This design was run with a modified .lib file in place of the original IHP SG13G2 PDK's. Gate delays, capacitances and power were changed (see the excerpt below), so these are not the results of the original IHP SG13G2. The PDK's .lef, .gds and wire RC files are unchanged.

[config.mk]
export PLATFORM = ihp-sg13g2
export DESIGN_NAME = iwdg_window
export DESIGN_NICKNAME = d
export VERILOG_FILES = /design/src/rtl/iwdg_window.sv
export SDC_FILE = /design/constraint.sdc
export NUM_CORES = 1
export LEC_CHECK = 0
export ABC_AREA = 1
export BUFFER_PORTS_ARGS = -buffer_cell sg13g2_buf_2
export CAP_MARGIN = 30
export CORE_MARGIN = 20
export CORE_UTILIZATION = 57
export DETAILED_ROUTE_END_ITERATION = 10
export LIB_FILES = /design/modified/sg13g2_stdcell_typ_1p20V_25C.lib
export PLACE_DENSITY = 0.88
export SETUP_SLACK_MARGIN = 0.02
export SLEW_MARGIN = 5
export SYNTH_ARGS = -nofsm -noshare
export SYNTH_HDL_FRONTEND = slang
export SYNTH_SLANG_ARGS = --single-unit
[constraint.sdc]
create_clock -name CLOCK -period 1.7 [get_ports CLOCK]
set_clock_uncertainty 0.1 [all_clocks]
set_input_delay 0.255 -clock CLOCK [delete_from_list [all_inputs] [get_ports CLOCK]]
set_output_delay 0.255 -clock CLOCK [all_outputs]
set_load 0.03 [all_outputs]
[src/rtl/iwdg_window.sv]
// Independent watchdog with key-protected prescaler/reload/window registers.
// Drives a fixed-length active-low reset pulse on timeout or early refresh.
module iwdg_window #(
   parameter int CNT_W     = 12,
   parameter int RST_PULSE = 4
) (
   input  logic             CLOCK,
   input  logic             aCore_signal,
   input  logic             i_kr_wr,
   input  logic [15:0]      i_kr,
   input  logic             i_pr_wr,
   input  logic [2:0]       i_pr,
   input  logic             i_rlr_wr,
   input  logic [CNT_W-1:0] i_rlr,
   input  logic             i_winr_wr,
   input  logic [CNT_W-1:0] i_winr,
   output logic [CNT_W-1:0] o_cnt,
   output logic             o_running,
   output logic             o_unlocked,
   output logic             o_rst_n,
   output logic             o_wdg_flag
);

   // state   | meaning
   // S_IDLE  | not started, counter frozen
   // S_RUN   | prescaler and down-counter active, refresh accepted
   // S_FAULT | reset pulse being driven, all writes ignored
   typedef enum logic [1:0] {S_IDLE = 2'd0, S_RUN = 2'd1, S_FAULT = 2'd2} state_t;

   localparam int               PW          = (RST_PULSE > 1) ? $clog2(RST_PULSE) : 1;
   localparam logic [PW-1:0]    PULSE_LAST  = PW'(RST_PULSE - 1);
   localparam logic [CNT_W-1:0] ALL1        = '1;
   localparam logic [15:0]      KEY_START   = 16'hCCCC;
   localparam logic [15:0]      KEY_REFRESH = 16'hAAAA;
   localparam logic [15:0]      KEY_UNLOCK  = 16'h5555;

   state_t           state_q, state_d;
   logic [CNT_W-1:0] cnt_q, cnt_d;
   logic [7:0]       psc_q, psc_d;
   logic [2:0]       pr_q, pr_d;
   logic [CNT_W-1:0] rlr_q, rlr_d;
   logic [CNT_W-1:0] winr_q, winr_d;
   logic             unl_q, unl_d;
   logic             run_q, run_d;
   logic             rst_n_q, rst_n_d;
   logic             flag_q, flag_d;
   logic [PW-1:0]    pulse_q, pulse_d;

   logic       key_start, key_refresh, cfg_ok, tick, fault;
   logic [2:0] pr_eff;
   logic [7:0] psc_tc;

   assign key_start   = i_kr_wr && (i_kr == KEY_START);
   assign key_refresh = i_kr_wr && (i_kr == KEY_REFRESH);
   assign cfg_ok      = unl_q && (state_q != S_FAULT);
   // code 7 saturates at /256; terminal count is (4<<p)-1
   assign pr_eff      = (pr_q == 3'd7) ? 3'd6 : pr_q;
   assign psc_tc      = 8'hFF >> (3'd6 - pr_eff);
   assign tick        = (state_q == S_RUN) && (psc_q == psc_tc);

   always_comb begin
      state_d = state_q;
      cnt_d   = cnt_q;
      psc_d   = psc_q;
      pr_d    = pr_q;
      rlr_d   = rlr_q;
      winr_d  = winr_q;
      unl_d   = unl_q;
      run_d   = run_q;
      rst_n_d = rst_n_q;
      flag_d  = flag_q;
      pulse_d = pulse_q;
      fault   = 1'b0;

      case (state_q)
         S_IDLE: begin
            if (key_start) begin
               state_d = S_RUN;
               run_d   = 1'b1;
               cnt_d   = rlr_q;
               psc_d   = '0;
            end
         end
         S_RUN: begin
            psc_d = tick ? 8'd0 : psc_q + 8'd1;
            if (key_refresh) begin
               if (cnt_q > winr_q) begin
                  fault = 1'b1;
               end else begin
                  cnt_d = rlr_q;
                  psc_d = '0;
               end
            end else if (tick) begin
               if (cnt_q == '0) fault = 1'b1;
               else             cnt_d = cnt_q - CNT_W'(1);
            end
         end
         S_FAULT: begin
            if (pulse_q == '0) begin
               state_d = S_RUN;
               rst_n_d = 1'b1;
               cnt_d   = rlr_q;
               psc_d   = '0;
            end else begin
               pulse_d = pulse_q - PW'(1);
            end
         end
         default: state_d = S_IDLE;
      endcase

      if (fault) begin
         state_d = S_FAULT;
         rst_n_d = 1'b0;
         flag_d  = 1'b1;
         pulse_d = PULSE_LAST;
      end

      // start/refresh keys leave the lock state alone
      if (i_kr_wr && (state_q != S_FAULT)) begin
         if (i_kr == KEY_UNLOCK)                              unl_d = 1'b1;
         else if ((i_kr != KEY_START) && (i_kr != KEY_REFRESH)) unl_d = 1'b0;
      end

      if (cfg_ok) begin
         if (i_pr_wr) begin
            pr_d  = i_pr;
            psc_d = '0;
         end
         if (i_rlr_wr)  rlr_d  = i_rlr;
         if (i_winr_wr) winr_d = i_winr;
      end
   end

   always_ff @(posedge CLOCK or negedge aCore_signal) begin
      if (!aCore_signal) begin
         state_q <= S_IDLE;
         cnt_q   <= ALL1;
         psc_q   <= '0;
         pr_q    <= '0;
         rlr_q   <= ALL1;
         winr_q  <= ALL1;
         unl_q   <= 1'b0;
         run_q   <= 1'b0;
         rst_n_q <= 1'b1;
         flag_q  <= 1'b0;
         pulse_q <= '0;
      end else begin
         state_q <= state_d;
         cnt_q   <= cnt_d;
         psc_q   <= psc_d;
         pr_q    <= pr_d;
         rlr_q   <= rlr_d;
         winr_q  <= winr_d;
         unl_q   <= unl_d;
         run_q   <= run_d;
         rst_n_q <= rst_n_d;
         flag_q  <= flag_d;
         pulse_q <= pulse_d;
      end
   end

   assign o_cnt      = cnt_q;
   assign o_running  = run_q;
   assign o_unlocked = unl_q;
   assign o_rst_n    = rst_n_q;
   assign o_wdg_flag = flag_q;

endmodule

[ihp-sg13g2_excerpts/config.mk]
# Excerpt of ihp-sg13g2/config.mk
# A value set with ?= is a default, which the design's own settings replace.
export DONT_USE_CELLS += \
sg13g2_lgcp_1 \
sg13g2_sighold \
sg13g2_slgcp_1 \
sg13g2_dfrbp_2
export IO_PLACER_V ?= Metal2
export IO_PLACER_H ?= Metal3
export MIN_ROUTING_LAYER    ?= Metal2
export MAX_ROUTING_LAYER    ?= Metal5
[ihp-sg13g2_excerpts/tech.lef]
# Excerpt of ihp-sg13g2/lef/sg13g2_tech.lef
LAYER Metal1
  TYPE ROUTING ;
  DIRECTION HORIZONTAL ;
  PITCH 0.42 ;
  WIDTH 0.16 ;
END Metal1
LAYER Metal2
  TYPE ROUTING ;
  DIRECTION VERTICAL ;
  PITCH 0.48 ;
  WIDTH 0.20 ;
END Metal2
LAYER Metal3
  TYPE ROUTING ;
  DIRECTION HORIZONTAL ;
  PITCH 0.42 ;
  WIDTH 0.20 ;
END Metal3
LAYER Metal4
  TYPE ROUTING ;
  DIRECTION VERTICAL ;
  PITCH 0.48 ;
  WIDTH 0.20 ;
END Metal4
LAYER Metal5
  TYPE ROUTING ;
  DIRECTION HORIZONTAL ;
  PITCH 0.42 ;
  WIDTH 0.20 ;
END Metal5
# Excerpt of ihp-sg13g2/lef/sg13g2_stdcell.lef
SITE CoreSite
  CLASS CORE ;
  SIZE 0.48 BY 3.78 ;
END CoreSite
[ihp-sg13g2_excerpts/setRC.tcl]
# Excerpt of ihp-sg13g2/setRC.tcl
# Resistance in kohm and capacitance in pF, per um of wire. Final timing uses extracted values instead.
set_layer_rc -layer Metal2 -resistance 2.53519E-03 -capacitance 1.69121E-04
set_layer_rc -layer Metal3 -resistance 1.54329E-03 -capacitance 1.82832E-04
set_layer_rc -layer Metal4 -resistance 6.31424E-04 -capacitance 1.66454E-04
set_layer_rc -layer Metal5 -resistance 6.84051E-04 -capacitance 8.57431E-05
set_wire_rc -signal -resistance 2.07259E-03 -capacitance 1.73072E-04
set_wire_rc -clock -resistance 2.48603E-03 -capacitance 1.44812E-04
[ihp-sg13g2_excerpts/modified/cells.lib]
/* modified .lib: these are not the original PDK's values */
/* An excerpt, not the whole library; the values are the modified ones that the flow read. It holds,
   for a selection of cell families, the type with the most total area after synthesis (run 1). Some
   cells of the worst setup path after layout (run 1) are included. Some of that path's arcs have
   their delay table, with only the index points near the path's slews and loads. Where several
   tables fit an arc's edges, the slowest sets its delay; tables that set no delay on this path are
   left out. Further tables are examples, with their first few index points only. Other cells,
   attributes and tables are omitted. */
/* /design/modified/sg13g2_stdcell_typ_1p20V_25C.lib (modified) */
library (sg13g2_stdcell_typ_1p20V_25C) {
  delay_model : table_lookup;
  capacitive_load_unit (1,pf);
  leakage_power_unit : "1pW";
  time_unit : "1ns";
  voltage_unit : "1V";
  input_threshold_pct_fall : 50;
  input_threshold_pct_rise : 50;
  nom_voltage : 1.2;
  output_threshold_pct_fall : 50;
  output_threshold_pct_rise : 50;
  slew_lower_threshold_pct_fall : 20;
  slew_lower_threshold_pct_rise : 20;
  slew_upper_threshold_pct_fall : 80;
  slew_upper_threshold_pct_rise : 80;
  power_lut_template (POWER_7x7ds1) {
    variable_1 : input_transition_time;
    variable_2 : total_output_net_capacitance;
  }
  lu_table_template (TIMING_DELAY_7x7ds1) {
    variable_1 : input_net_transition;
    variable_2 : total_output_net_capacitance;
  }
  power_lut_template (passive_POWER_7x1ds1) {
    variable_1 : input_transition_time;
  }
  cell (sg13g2_a21o_1) {
    area : 12.7008;
    cell_leakage_power : 205.785;
    pin (X) {
      direction : "output";
      function : "((A1*A2)+B1)";
      timing () {
        related_pin : "A1";
        timing_sense : positive_unate;
        timing_type : combinational;
        cell_rise (TIMING_DELAY_7x7ds1) {
          index_1 ("0.0186, 0.0966, 0.174");
          index_2 ("0.001, 0.0234, 0.039");
          values ( \
            "0.0969224, 0.181752, 0.234568", \
            "0.139972, 0.224951, 0.277741", \
            "0.17048, 0.256807, 0.309638" \
          );
        }
      }
    }
    pin (A1) {
      direction : "input";
      capacitance : 0.00184795;
    }
    pin (A2) {
      direction : "input";
      capacitance : 0.00190899;
    }
    pin (B1) {
      direction : "input";
      capacitance : 0.00178951;
    }
  }
  cell (sg13g2_buf_16) {
    area : 45.36;
    cell_leakage_power : 1579.34;
    pin (X) {
      direction : "output";
      function : "A";
    }
    pin (A) {
      direction : "input";
      capacitance : 0.0172204;
    }
  }
  cell (sg13g2_buf_4) {
    area : 14.5152;
    pin (X) {
      direction : "output";
      function : "A";
      timing () {
        related_pin : "A";
        timing_sense : positive_unate;
        timing_type : combinational;
        cell_fall (TIMING_DELAY_7x7ds1) {
          index_1 ("0.0186, 0.0966, 0.174");
          index_2 ("0.001, 0.0936, 0.156");
          values ( \
            "0.0693135, 0.140577, 0.179885", \
            "0.110828, 0.183211, 0.222694", \
            "0.138223, 0.212921, 0.252368" \
          );
        }
      }
    }
    pin (A) {
      direction : "input";
      capacitance : 0.00373917;
    }
  }
  cell (sg13g2_dfrbpq_1) {
    area : 48.9888;
    cell_leakage_power : 1021.03;
    pin (Q) {
      direction : "output";
      function : "IQ";
      timing () {
        related_pin : "CLK";
        timing_sense : non_unate;
        timing_type : rising_edge;
        cell_rise (TIMING_DELAY_7x7ds1) {
          index_1 ("0.0186, 0.0966");
          index_2 ("0.0234, 0.039");
          values ( \
            "0.292454, 0.349631", \
            "0.342807, 0.400137" \
          );
        }
      }
    }
    pin (CLK) {
      direction : "input";
      capacitance : 0.00249271;
      internal_power () {
        rise_power (passive_POWER_7x1ds1) {
          index_1 ("0.0186, 0.0966");
          values ( \
            "0.0113782, 0.0109803" \
          );
        }
      }
    }
    pin (D) {
      direction : "input";
      capacitance : 0.00127766;
    }
    pin (RESET_B) {
      direction : "input";
      capacitance : 0.00457799;
    }
    ff (IQ,IQN) {
      clear : "RESET_B'";
      clocked_on : "CLK";
      next_state : "D";
    }
  }
  cell (sg13g2_inv_1) {
    area : 5.4432;
    cell_leakage_power : 83.7943;
    pin (Y) {
      direction : "output";
      function : "!(A)";
      internal_power () {
        related_pin : "A";
        rise_power (POWER_7x7ds1) {
          index_1 ("0.0186, 0.0966, 0.174");
          index_2 ("0.001, 0.0234");
          values ( \
            "0.001488, 0.00191348", \
            "0.00148756, 0.00167663", \
            "0.00166737, 0.00162205" \
          );
        }
      }
    }
    pin (A) {
      direction : "input";
      capacitance : 0.00289612;
    }
  }
  cell (sg13g2_inv_8) {
    area : 18.144;
    pin (Y) {
      direction : "output";
      function : "!(A)";
      timing () {
        related_pin : "A";
        timing_sense : negative_unate;
        timing_type : combinational;
        cell_rise (TIMING_DELAY_7x7ds1) {
          index_1 ("0.0186, 0.0966");
          index_2 ("0.001, 0.1872, 0.312");
          values ( \
            "0.0142086, 0.0736263, 0.11143", \
            "0.0261432, 0.110503, 0.149836" \
          );
        }
      }
    }
    pin (A) {
      direction : "input";
      capacitance : 0.0226752;
    }
  }
  cell (sg13g2_mux2_1) {
    area : 18.144;
    cell_leakage_power : 465.581;
    pin (X) {
      direction : "output";
      function : "(!S*A0)+(S*A1)";
      timing () {
        related_pin : "A0";
        timing_sense : positive_unate;
        timing_type : combinational;
        cell_rise (TIMING_DELAY_7x7ds1) {
          index_1 ("0.0186, 0.0966, 0.174");
          index_2 ("0.001, 0.0234");
          values ( \
            "0.0769849, 0.1458", \
            "0.111591, 0.18073", \
            "0.13514, 0.20515" \
          );
        }
      }
    }
    pin (A0) {
      direction : "input";
      capacitance : 0.00236347;
    }
    pin (A1) {
      direction : "input";
      capacitance : 0.00245192;
    }
    pin (S) {
      direction : "input";
      capacitance : 0.00429276;
    }
  }
  cell (sg13g2_nand2_1) {
    area : 7.2576;
    cell_leakage_power : 159.241;
    pin (Y) {
      direction : "output";
      function : "!(A*B)";
      timing () {
        related_pin : "A";
        timing_sense : negative_unate;
        timing_type : combinational;
        cell_rise (TIMING_DELAY_7x7ds1) {
          index_1 ("0.0186, 0.0966");
          index_2 ("0.001, 0.0234");
          values ( \
            "0.0181744, 0.0694882", \
            "0.0349645, 0.10361" \
          );
        }
        cell_fall (TIMING_DELAY_7x7ds1) {
          index_1 ("0.0186, 0.0966, 0.174");
          index_2 ("0.001, 0.0234");
          values ( \
            "0.0241194, 0.0993136", \
            "0.042345, 0.132479", \
            "0.0526182, 0.160958" \
          );
        }
      }
      internal_power () {
        related_pin : "B";
        rise_power (POWER_7x7ds1) {
          index_1 ("0.0186, 0.0966, 0.174");
          index_2 ("0.001, 0.0234");
          values ( \
            "0.00166879, 0.00179501", \
            "0.00153828, 0.00167855", \
            "0.00163781, 0.0016258" \
          );
        }
      }
    }
    pin (A) {
      direction : "input";
      capacitance : 0.00207787;
    }
    pin (B) {
      direction : "input";
      capacitance : 0.00214425;
    }
  }
  cell (sg13g2_nor2_1) {
    area : 7.2576;
    cell_leakage_power : 102.825;
    pin (Y) {
      direction : "output";
      function : "!(A+B)";
    }
    pin (A) {
      direction : "input";
      capacitance : 0.00215888;
    }
    pin (B) {
      direction : "input";
      capacitance : 0.00207253;
    }
  }
  cell (sg13g2_nor2b_1) {
    area : 9.072;
    pin (Y) {
      direction : "output";
      function : "!(A+!B_N)";
      timing () {
        related_pin : "B_N";
        timing_sense : positive_unate;
        timing_type : combinational;
        cell_rise (TIMING_DELAY_7x7ds1) {
          index_1 ("0.0186, 0.0966, 0.174");
          index_2 ("0.001, 0.0234, 0.039");
          values ( \
            "0.0776418, 0.219455, 0.316434", \
            "0.113863, 0.255944, 0.35322", \
            "0.137148, 0.279424, 0.376665" \
          );
        }
      }
    }
    pin (A) {
      direction : "input";
      capacitance : 0.00207567;
    }
    pin (B_N) {
      direction : "input";
      capacitance : 0.00160881;
    }
  }
  cell (sg13g2_o21ai_1) {
    area : 9.072;
    cell_leakage_power : 168.431;
    pin (Y) {
      direction : "output";
      function : "!((A1+A2)*B1)";
      timing () {
        related_pin : "A1";
        timing_sense : negative_unate;
        timing_type : combinational;
        cell_rise (TIMING_DELAY_7x7ds1) {
          index_1 ("0.0186, 0.0966, 0.174");
          index_2 ("0.001, 0.0234, 0.039");
          values ( \
            "0.0795414, 0.266116, 0.393871", \
            "0.113464, 0.304678, 0.43277", \
            "0.135522, 0.33768, 0.466241" \
          );
        }
      }
    }
    pin (A1) {
      direction : "input";
      capacitance : 0.00232637;
    }
    pin (A2) {
      direction : "input";
      capacitance : 0.00230501;
    }
    pin (B1) {
      direction : "input";
      capacitance : 0.00221464;
    }
  }
  cell (sg13g2_xnor2_1) {
    area : 14.5152;
    cell_leakage_power : 360.319;
    pin (Y) {
      direction : "output";
      function : "!(A^B)";
      timing () {
        related_pin : "B";
        timing_sense : positive_unate;
        timing_type : combinational;
        when : "A";
        cell_rise (TIMING_DELAY_7x7ds1) {
          index_1 ("0.0186, 0.0966");
          index_2 ("0.001, 0.0234, 0.039");
          values ( \
            "0.0592226, 0.11736, 0.154602", \
            "0.087288, 0.146736, 0.184325" \
          );
        }
      }
    }
    pin (A) {
      direction : "input";
      capacitance : 0.00545314;
    }
    pin (B) {
      direction : "input";
      capacitance : 0.00493566;
    }
  }
}
# results with the modified .lib
**Word-level counts from Yosys, hierarchy flattened**

Index checks and enable logic that the tools add are counted.

- Register bits after elaboration: 55
- Bits in writable memories: 0
- Memory bits (read-only): 0
- Word-level logic and storage cells: 91
- Bits of input ports: 49
- Output and inout port bits: 16
- Bits in latches: 0
- Memories: 0

- Multipliers: 0
- Div/mod/pow operators: 0
- Bitwise gates (word level): 0
- Equality and inequality tests: 19
- Muxes and demuxes: 33
- Add/sub/neg operators: 4
- Shift-type cells: 1
- Reduce and logical (&&, ||, !) cells: 22
- $lt $le $gt $ge: 1

Operators by type and width:

| operator | count |
|---|---|
| 2-to-1 mux 12 bit | 6 |
| 2-to-1 mux 8 bit | 7 |
| one-hot mux 12 bit (3 select lines) | 1 |
| equality test 16 bit, second input constant | 2 |
| != test 16 bit, second input constant | 2 |
| one-hot mux 8 bit (3 select lines) | 1 |
| equality test 16 x 15 -> 1 bit, second input constant | 1 |
| != test 3 bit, second input constant | 5 |
| AND reduction 2 bit | 7 |
| > comparator 12 bit | 1 |
| logical NOT 12 bit | 1 |
| 2-to-1 mux 2 bit | 6 |
| subtractor 12 x 1 -> 12 bit, second input constant | 1 |
| 2-to-1 mux 1 bit | 10 |
| != test 2 bit, second input constant | 5 |
| adder 8 x 1 -> 8 bit, second input constant | 1 |
| equality test 8 bit | 1 |
| right shift 8 x 3 -> 8 bit, first input constant | 1 |
| logical AND 1 bit | 6 |
| one-hot mux 2 bit (3 select lines) | 1 |
| AND reduction 6 bit | 1 |
| nonzero test 2 bit | 3 |
| logical NOT 2 bit | 2 |
| equality test 3 bit, second input constant | 1 |
| other kinds (7) | 7 |

**Longest topological paths before layout**

Gate-level depths: netlist (run 1).

- Depth in word-level cells: 12
- Mapped depth: 18
- Gate-level depth less buffers: 17

**Least setup slack after synthesis (run 1)**

No wires, ideal clock.

- Kind: reg2reg
- Start: register cnt_q[0] (netlist: o_cnt[0])
- End: register cnt_q[11] (netlist: o_cnt[11])
- Buffers on the path: 3
- Clock period less this slack: 1.386 ns
- Cell stages (with the launch flop): 15
- Path slack: 0.314 ns
- Arrival: 1.133 ns
- Cell sequence: dfrbpq_1 -> buf_16 -> nand3_1 -> nor2_2 -> nand3_1 -> nor2_2 -> nand4_1 -> inv_2 -> nand2_2 -> nand3_1 -> buf_8 -> inv_8 -> buf_16 -> nand2_2 -> nand2_2

- Word-level cells in the longest chain between the ends: 5
- Elaborated cells between the ends (all ways): 10
- Those cells by class: 1 x add/sub; 1 x order compare; 2 x eq/ne; 4 x mux; 2 x reduce/logical

Ends and longest elaborated chain:

| element | RTL line | text |
|---|---|---|
| start: declaration | 38 | `logic [CNT_W-1:0] cnt_q, cnt_d;` |
| start signal: assignment | 149 | `cnt_q <= cnt_d;` |
| subtractor 12 x 1 -> 12 bit | 95 | `else cnt_d = cnt_q - CNT_W'(1);` |
| 2-to-1 mux 12 bit | 94 | `if (cnt_q == '0) fault = 1'b1;` |
| 2-to-1 mux 12 bit | 93 | `end else if (tick) begin` |
| 2-to-1 mux 12 bit | 86 | `if (key_refresh) begin` |
| one-hot mux 12 bit (3 select lines) | 75 | `case (state_q)` |

Parallel ways exist; a longest one is shown, timed or not. The select of a mux whose other input is x is not followed.
A chain may end at the register's enable or synchronous reset.

**Final worst setup path (run 1)**

- Start: register pr_q[2]
- End: register cnt_q[4] (netlist: o_cnt[4])

- Word-level cells in the longest chain between the ends: 8

Ends and longest elaborated chain:

| element | RTL line | text |
|---|---|---|
| start: declaration | 40 | `logic [2:0] pr_q, pr_d;` |
| start signal: assignment | 151 | `pr_q <= pr_d;` |
| equality test 3 bit | 57 | `assign pr_eff = (pr_q == 3'd7) ? 3'd6 : pr_q;` |
| 2-to-1 mux 3 bit * | 57 |  |
| subtractor 3 bit * | 58 | `assign psc_tc = 8'hFF >> (3'd6 - pr_eff);` |
| right shift 8 x 3 -> 8 bit * | 58 |  |
| equality test 8 bit * | 59 | `assign tick = (state_q == S_RUN) && (psc_q == psc_tc);` |
| logical AND 1 bit * | 59 |  |
| != test 3 bit (no line) * | -- |  |
| AND reduction 6 bit (no line) * | -- |  |

Mark *: on every way between the ends. The rest lies on a longest branch, timed or not.

**The excerpt's cells in the synthesized netlist (run 1)**

Instances and area:

| cell type | count | area (µm²) |
|---|---|---|
| dfrbpq_1 | 55 | 2694.4 |
| nand2_1 | 160 | 1161.2 |
| inv_1 | 69 | 375.6 |
| o21ai_1 | 41 | 372.0 |
| nor2_1 | 28 | 203.2 |
| xnor2_1 | 12 | 174.2 |
| buf_16 | 3 | 136.1 |
| mux2_1 | 3 | 54.4 |
| a21o_1 | 2 | 25.4 |
| inv_8 | 1 | 18.1 |
| nor2b_1 | 2 | 18.1 |
| types not in the excerpt (12) | 109 | 1126.7 |
| all cells | 485 | 6359.5 |

**Slew, load and delay along the final worst setup path (run 1)**

With extracted wires. A load is pins plus wire; the timer also models wire resistance, so a delay can differ from the table's value at that load.

- Kind: reg2reg
- Launch clock arrival: 0.2596 ns

Arc by arc:

| cell type | arc | transitions | input wire delay (ns) | input slew (ns) | output load (pF) | arc delay (ns) |
|---|---|---|---|---|---|---|
| dfrbpq_1 | CLK->Q | rise->rise | 0.0000 | 0.0530 | 0.0297 | 0.3372 |
| nand2_1 | B->Y | rise->fall | 0.0005 | 0.1662 | 0.0114 | 0.1027 |
| nand2_1 | A->Y | fall->rise | 0.0001 | 0.0722 | 0.0056 | 0.0427 |
| xnor2_1 | B->Y | rise->rise | 0.0000 | 0.0335 | 0.0070 | 0.0802 |
| nor2b_1 | B_N->Y | rise->rise | 0.0001 | 0.0797 | 0.0062 | 0.1391 |
| nand2_1 | A->Y | rise->fall | 0.0001 | 0.0790 | 0.0069 | 0.0612 |
| nand2_1 | A->Y | fall->rise | 0.0001 | 0.0472 | 0.0032 | 0.0300 |
| nand2_1 | A->Y | rise->fall | 0.0000 | 0.0230 | 0.0044 | 0.0366 |
| inv_1 | A->Y | fall->rise | 0.0000 | 0.0312 | 0.0027 | 0.0250 |
| nand3_1 | B->Y | rise->fall | 0.0000 | 0.0186 | 0.0094 | 0.0830 |
| buf_4 | A->X | fall->fall | 0.0001 | 0.0803 | 0.0372 | 0.1299 |
| inv_8 | A->Y | fall->rise | 0.0008 | 0.0480 | 0.0246 | 0.0273 |
| buf_2 | A->X | rise->rise | 0.0003 | 0.0214 | 0.0379 | 0.1261 |
| nand2b_1 | B->Y | rise->fall | 0.0002 | 0.0953 | 0.0051 | 0.0642 |
| nand2_1 | A->Y | fall->rise | 0.0000 | 0.0395 | 0.0021 | 0.0253 |

- Arrival: 1.5728 ns
- Required time: 1.7136 ns
- Path slack: 0.1408 ns

# results with the modified .lib
==> impl_metrics.json, run 1 <==
{
  "dr.pass1.iters": 4,
  "synth.distinct_cells": 23,
  "clockBufferDepth": 2,
  "netlist_instances": 485,
  "final.setup.tns_ns": 0,
  "place.gp.congestion": 0.5721,
  "grt_max_degree": 9,
  "layout_commonest_cell": "nand2_1",
  "routedWlPerCell_um": 19.83,
  "finalWirelength_um": 11460,
  "cp.arrival_ns": 1.57,
  "diodes": 0,
  "grtUsageTotal_pct": 7.400,
  "drv_slew": 0,
  "drt_iter0_drc": 158,
  "critPathCaptureType": "register",
  "path_buf_inv": 4,
  "hp-class": "in -> reg",
  "finalSetupViolCount": 0,
  "dpl.cell_count": 563,
  "fin_nets": 628,
  "period_needed_ns": 1.559,
  "rsz0062_at_grt": "false",
  "syn_nets": 534,
  "finalNonFillerCells": 578,
  "maxCapViolations": 0,
  "wirelength_metal2_um": 6127,
  "cts_tree": "built",
  "dp_hpwl_um": 9441,
  "grt_pass1_vias": 3019,
  "startpoint_type": "register",
  "timing.final.crit_share_pct": 91.72,
  "critical-path-top-delay-family": "simple AND/OR/NAND/NOR gates",
  "utilization_pct": 66.26,
  "required_ns": 1.71,
  "top_level_ports": 65,
  "num_rows": 27,
  "syn_avg_cell_area_um2": 13.11,
  "die_h_um": 145.6,
  "grt_pass1_wl_um": 18150,
  "crit_chain": "nand2_1 > nand2_1 > xnor2_1 > nor2b_1 > nand2_1 > nand2_1 > nand2_1 > inv_1 > nand3_1 > buf_4 > inv_8 > buf_2 > nand2b_1 > nand2_1",
  "die_area_mm2": 0.02121,
  "tap_cells": 0,
  "antenna_found_initial": 0,
  "cts.sink_count": 55,
  "yosysSeqAreaShare_pct": 42.37,
  "initial_utilization_pct": 59.28,
  "crit_type": "reg -> reg",
  "worst_slew_pin_slew_ns": 0.2487,
  "ant_nets": 0,
  "cts_max_level": 3,
  "cts-root-buf": "buf_4",
  "cpPeakStageDelay_ns": 0.34,
  "worstPathMaxFanout": 8,
  "hold_violations": 0,
  "slew_headroom_pct": 90.08,
  "finalPower_uw": 3876,
  "coreArea_mm2": 0.01073,
  "drive_gt1_share_pct": 21.45,
  "cts_inserted_buffers": 9,
  "ys_ff_latch": 55,
  "layout_common_cells": "nand2_1, buf_2, inv_1",
  "syn_area_mm2": 0.006359,
  "ir_drop_mv": 9.952,
  "power.density_mw_per_mm2": 545.3,
  "fmax_ghz": 0.6414,
  "cp_slowest_cell": "dfrbpq_1",
  "p_leak_uw": 0.4458,
  "drc": 0,
  "wl_metal4_um": 375,
  "clkTransAtPathRegs_ns": 0.05,
  "outcome": "complete, no violations",
  "syn_to_final_growth_pct": 11.78,
  "yosys_warnings": 1,
  "drv_fanout": 0,
  "path_common_cell": "nand2_1",
  "grt_overflow_total": 0,
  "wl_metal3_um": 4918,
  "clk_latency_ns": 0.26,
  "routed_via_density": 5.438,
  "num_vias": 3143,
  "die_w_um": 145.6,
  "io_buffers": 64
}
## worst register-to-register path: stages (launching register included)
cell and delay [ns]:
dfrbpq_1 0.34, nand2_1 0.10, nand2_1 0.04, xnor2_1 0.08, nor2b_1 0.14, nand2_1 0.06, nand2_1 0.03, nand2_1 0.04
inv_1 0.03, nand3_1 0.08, buf_4 0.13, inv_8 0.03, buf_2 0.13, nand2b_1 0.06, nand2_1 0.03
## synthesized netlist by cell type
cell type | n | share of area [%]
mux2_1 | 3 | 0.86
o21ai_1 | 41 | 5.8
nand4_1 | 10 | 1.7
nand3_1 | 30 | 4.3
inv_1 | 69 | 5.9
nand3b_1 | 2 | 0.40
xnor2_1 | 12 | 2.7
a21o_1 | 2 | 0.40
buf_16 | 3 | 2.1
nor2_2 | 2 | 0.34
buf_1 | 9 | 1.0
nand2b_2 | 8 | 1.8
xor2_1 | 2 | 0.46
nor2_1 | 28 | 3.2
inv_2 | 1 | 0.11
nor4_1 | 1 | 0.17
nand2_2 | 23 | 3.9
dfrbpq_1 | 55 | 42
nor2b_1 | 2 | 0.29
nand2b_1 | 19 | 2.7
inv_8 | 1 | 0.29
nand2_1 | 160 | 18
buf_8 | 2 | 0.74
## worst paths after layout
kind | startpoint | endpoint | cells after the start | slack [ns]
hold / removal | i_rlr[10] | rlr_q[10] | 2 | 0.05
hold reg to reg | o_wdg_flag | o_wdg_flag | 1 | 0.25
max in group asynchronous | aCore_signal | pulse_q[0] | 3 | 0.81
setup reg to reg | pr_q[2] | o_cnt[4] | 14 | 0.14
min in group asynchronous | aCore_signal | winr_q[10] | 1 | 0.15
setup / recovery | pr_q[2] | o_cnt[4] | 14 | 0.14
## power by group
| part | switching [uW] | internal (uW) |
|---|---|---|
| combinational | 753 | 534 |
| clock | 247 | 187 |
| sequential | 94.8 | 2060 |
| total | 1090 | 2780 |
## per-layer routing
layer	vias up	share of wire, %	track usage (%)
Metal1	1725	-	-
Metal2	1336	53	19.35
Metal5	-	0.36	0
Metal4	6	3.3	0
Metal3	76	43	11.25
## state kept, by name (all words and copies together), names as in the netlist, 2 cells and up
| register | cells |
|---|---|
| o_cnt | 12 |
| winr_q | 12 |
| rlr_q | 12 |
| state_q | 2 |
| pr_q | 3 |
| psc_q | 8 |
| pulse_q | 2 |
## layout make-up
cell class | instances | area (um2)
multi-input combinational | 345 | 3026
clock buffer | 10 | 139.7
fill | 578 | 3620
timing repair buffer | 97 | 838.3
sequential | 55 | 2703
inverter | 71 | 401.0
## per-stage QoR
step	hold WS (ns)	setup WS (ns)	cell area, um2
4_1_cts	0.03236	0.1093	7074
3_5_place_dp	0.2270	0.02169	6906
2_1_floorplan	0.2105	0.3142	6359
5_1_grt	0.01598	0.01674	7109
6_report	0.05051	0.1408	7109
3_3_place_gp	0.2203	0.06914	6906
## cells by family after synthesis
| kind of cell | after synthesis | synth area share [%] |
|---|---|---|
| AO/OA/AOI/OAI | 43 | 6.248 |
| buffers and inverters | 85 | 10.21 |
| XOR/XNOR | 14 | 3.195 |
| AND/OR/NAND/NOR | 285 | 37.12 |
| flip-flops | 55 | 42.37 |
| multiplexers | 3 | 0.8559 |
## repair_timing
action,in CTS,in global routing
pin swaps,1,0
setup buffers,3,2
resized for setup,0,8
hold buffers,0,0
endpoints found under the setup margin,5,10
No activity file was read; power rests on OpenSTA's default activity.
==> run 2, diff against run 1 <==
- PLACE_DENSITY: 0.88 -> not set
- PLACE_DENSITY_LB_ADDON: not set -> 0.1
- REMOVE_ABC_BUFFERS: not set -> 1
# results with the modified .lib
==> impl_metrics.json, run 2 (synthesized netlist as in run 1, its figures left out) <==
{
  "outcome": "complete, no violations",
  "ir_drop_mv": 11.00,
  "antenna_found_initial": 0,
  "die_area_mm2": 0.02121,
  "die_w_um": 145.6,
  "rsz0062_at_grt": "true",
  "utilization_pct": 65.82,
  "cts_tree": "built",
  "maxCapViolations": 0,
  "drive_gt1_share_pct": 20.80,
  "critPathCaptureType": "register",
  "tap_cells": 0,
  "drc": 0,
  "grtUsageTotal_pct": 7.550,
  "fin_nets": 622,
  "p_leak_uw": 0.4574,
  "r2r_end": "o_cnt[5]",
  "drv_slew": 0,
  "layout_common_cells": "nand2_1, inv_1, buf_2",
  "clkTransAtPathRegs_ns": 0.06,
  "drt_iter0_drc": 144,
  "drv_fanout": 0,
  "fin_area_mm2": 0.007062,
  "crit_type": "reg -> reg",
  "clockBufferDepth": 2,
  "power.density_mw_per_mm2": 547.4,
  "coreArea_mm2": 0.01073,
  "routed_via_density": 5.493,
  "startpoint": "o_cnt[0]",
  "critical-path-top-delay-family": "simple AND/OR/NAND/NOR gates",
  "finalWirelength_um": 11440,
  "die_h_um": 145.6,
  "routedWlPerCell_um": 20.00,
  "num_vias": 3142,
  "startpoint_type": "register",
  "fmax_ghz": 0.6369,
  "finalNonFillerCells": 572,
  "timing.rr.start": "o_cnt[0]",
  "worst_slew_pin_slew_ns": 0.2367,
  "path_common_cell": "nand3_1",
  "cts_max_level": 3,
  "rrSetupSlack_ns": 0.13,
  "required_ns": 1.72,
  "grt_overflow_total": 0,
  "layout_commonest_cell": "nand2_1",
  "cts-root-buf": "buf_4",
  "ant_nets": 0,
  "grt_max_degree": 9,
  "finalSetupViolCount": 0,
  "syn_to_final_growth_pct": 11.04,
  "slew_headroom_pct": 90.56,
  "dpl.cell_count": 561,
  "top_level_ports": 65,
  "dr.pass1.iters": 4,
  "cts_inserted_buffers": 9,
  "worstPathMaxFanout": 8,
  "timing.final.crit_share_pct": 92.36,
  "reg2regPathDepth": 11,
  "path_buf_inv": 2,
  "hold_path_startpoint": "i_winr[0]",
  "io_buffers": 64,
  "grt_pass1_wl_um": 18690,
  "num_rows": 27,
  "worst-path-stages": 11,
  "dpl_cell_area_mm2": 0.006900,
  "place.gp.congestion": 0.4973,
  "initial_utilization_pct": 59.28,
  "hold_violations": 0,
  "final.setup.tns_ns": 0,
  "diodes": 0,
  "crit_end": "o_cnt[5]",
  "cp.arrival_ns": 1.59,
  "cp_slowest_cell": "dfrbpq_2",
  "cts.sink_count": 55,
  "dp_hpwl_um": 9345,
  "grt_pass1_vias": 3187,
  "hp-class": "in -> reg",
  "period_needed_ns": 1.570,
  "clk_latency_ns": 0.26,
  "cpPeakStageDelay_ns": 0.32,
  "crit_chain": "nand3_1 > nor2_2 > nand3_1 > nor2_2 > nand4_1 > inv_2 > nand2_2 > nand3_1 > buf_2 > nand2_1 > nand2_1"
}
[run 2: changes by cell type in the layout (fill, tap and decap cells not counted)]
| cell | previous run | this run |
|---|---|---|
| buf_1 | 26 | 20 |
| buf_2 | 71 | 69 |
| buf_4 | 10 | 12 |
| dfrbpq_1 | 50 | 52 |
| dfrbpq_2 | 5 | 3 |
| nand2_1 | 159 | 160 |
| nand2_2 | 24 | 23 |
| nor2_1 | 26 | 28 |
| nor2_2 | 4 | 2 |
[run 2: worst min-delay path by stage]
stage	end	slack, ns	cells past startpoint
after floorplan	o_rst_n	0.21	2
after global placement	o_wdg_flag	0.22	1
after detailed placement	o_rst_n	0.23	2
after CTS	winr_q[4]	0.04	2
after global routing	rlr_q[7]	0.01	2
final	winr_q[0]	0.05	2
[run 2: routing by layer]
| layer | GRT usage (%) | routed length [um] | vias to the layer above |
|---|---|---|---|
| Metal1 | - | - | 1708 |
| Metal2 | 19.28 | 6244 | 1387 |
| Metal3 | 11.82 | 4901 | 47 |
| Metal4 | 0 | 294 | 0 |
| Metal5 | 0 | 0 | - |
[run 2: timing repair]
action | CTS | global route
setup buffers | 0 | 1
hold buffers | 0 | 0
gates resized for setup | 2 | 4
setup endpoints to repair | 9 | 12
pin swaps | 0 | 0
gates cloned | 0 | 0
[run 2: stage by stage]
step / hold WS (ns) / setup WS [ns] / power [uW]
floorplan: 0.2105 / 0.1356 / 3018
global route: 0.01296 / 0.008897 / 4113
global placement: 0.2213 / 0.008191 / 3390
finish: 0.04612 / 0.1300 / 3866
CTS: 0.03873 / 0.03563 / 3873
detailed placement: 0.2277 / 0.02750 / 3425
[run 2: final cells by class]
| class | instances | area [um2] |
|---|---|---|
| Clock buffer | 10 | 139.7 |
| Fill cell | 568 | 3667 |
| Inverter | 71 | 401.0 |
| Multi-Input combinational cell | 345 | 3016 |
| Sequential cell | 55 | 2700 |
| Timing Repair Buffer | 91 | 805.6 |
[run 2: report_power, final]
part           internal, uW  total [uW]  switching (uW)
combinational           526        1250             726
sequential             2060        2160             106
clock                   188         452             264
total                  2770        3870            1100
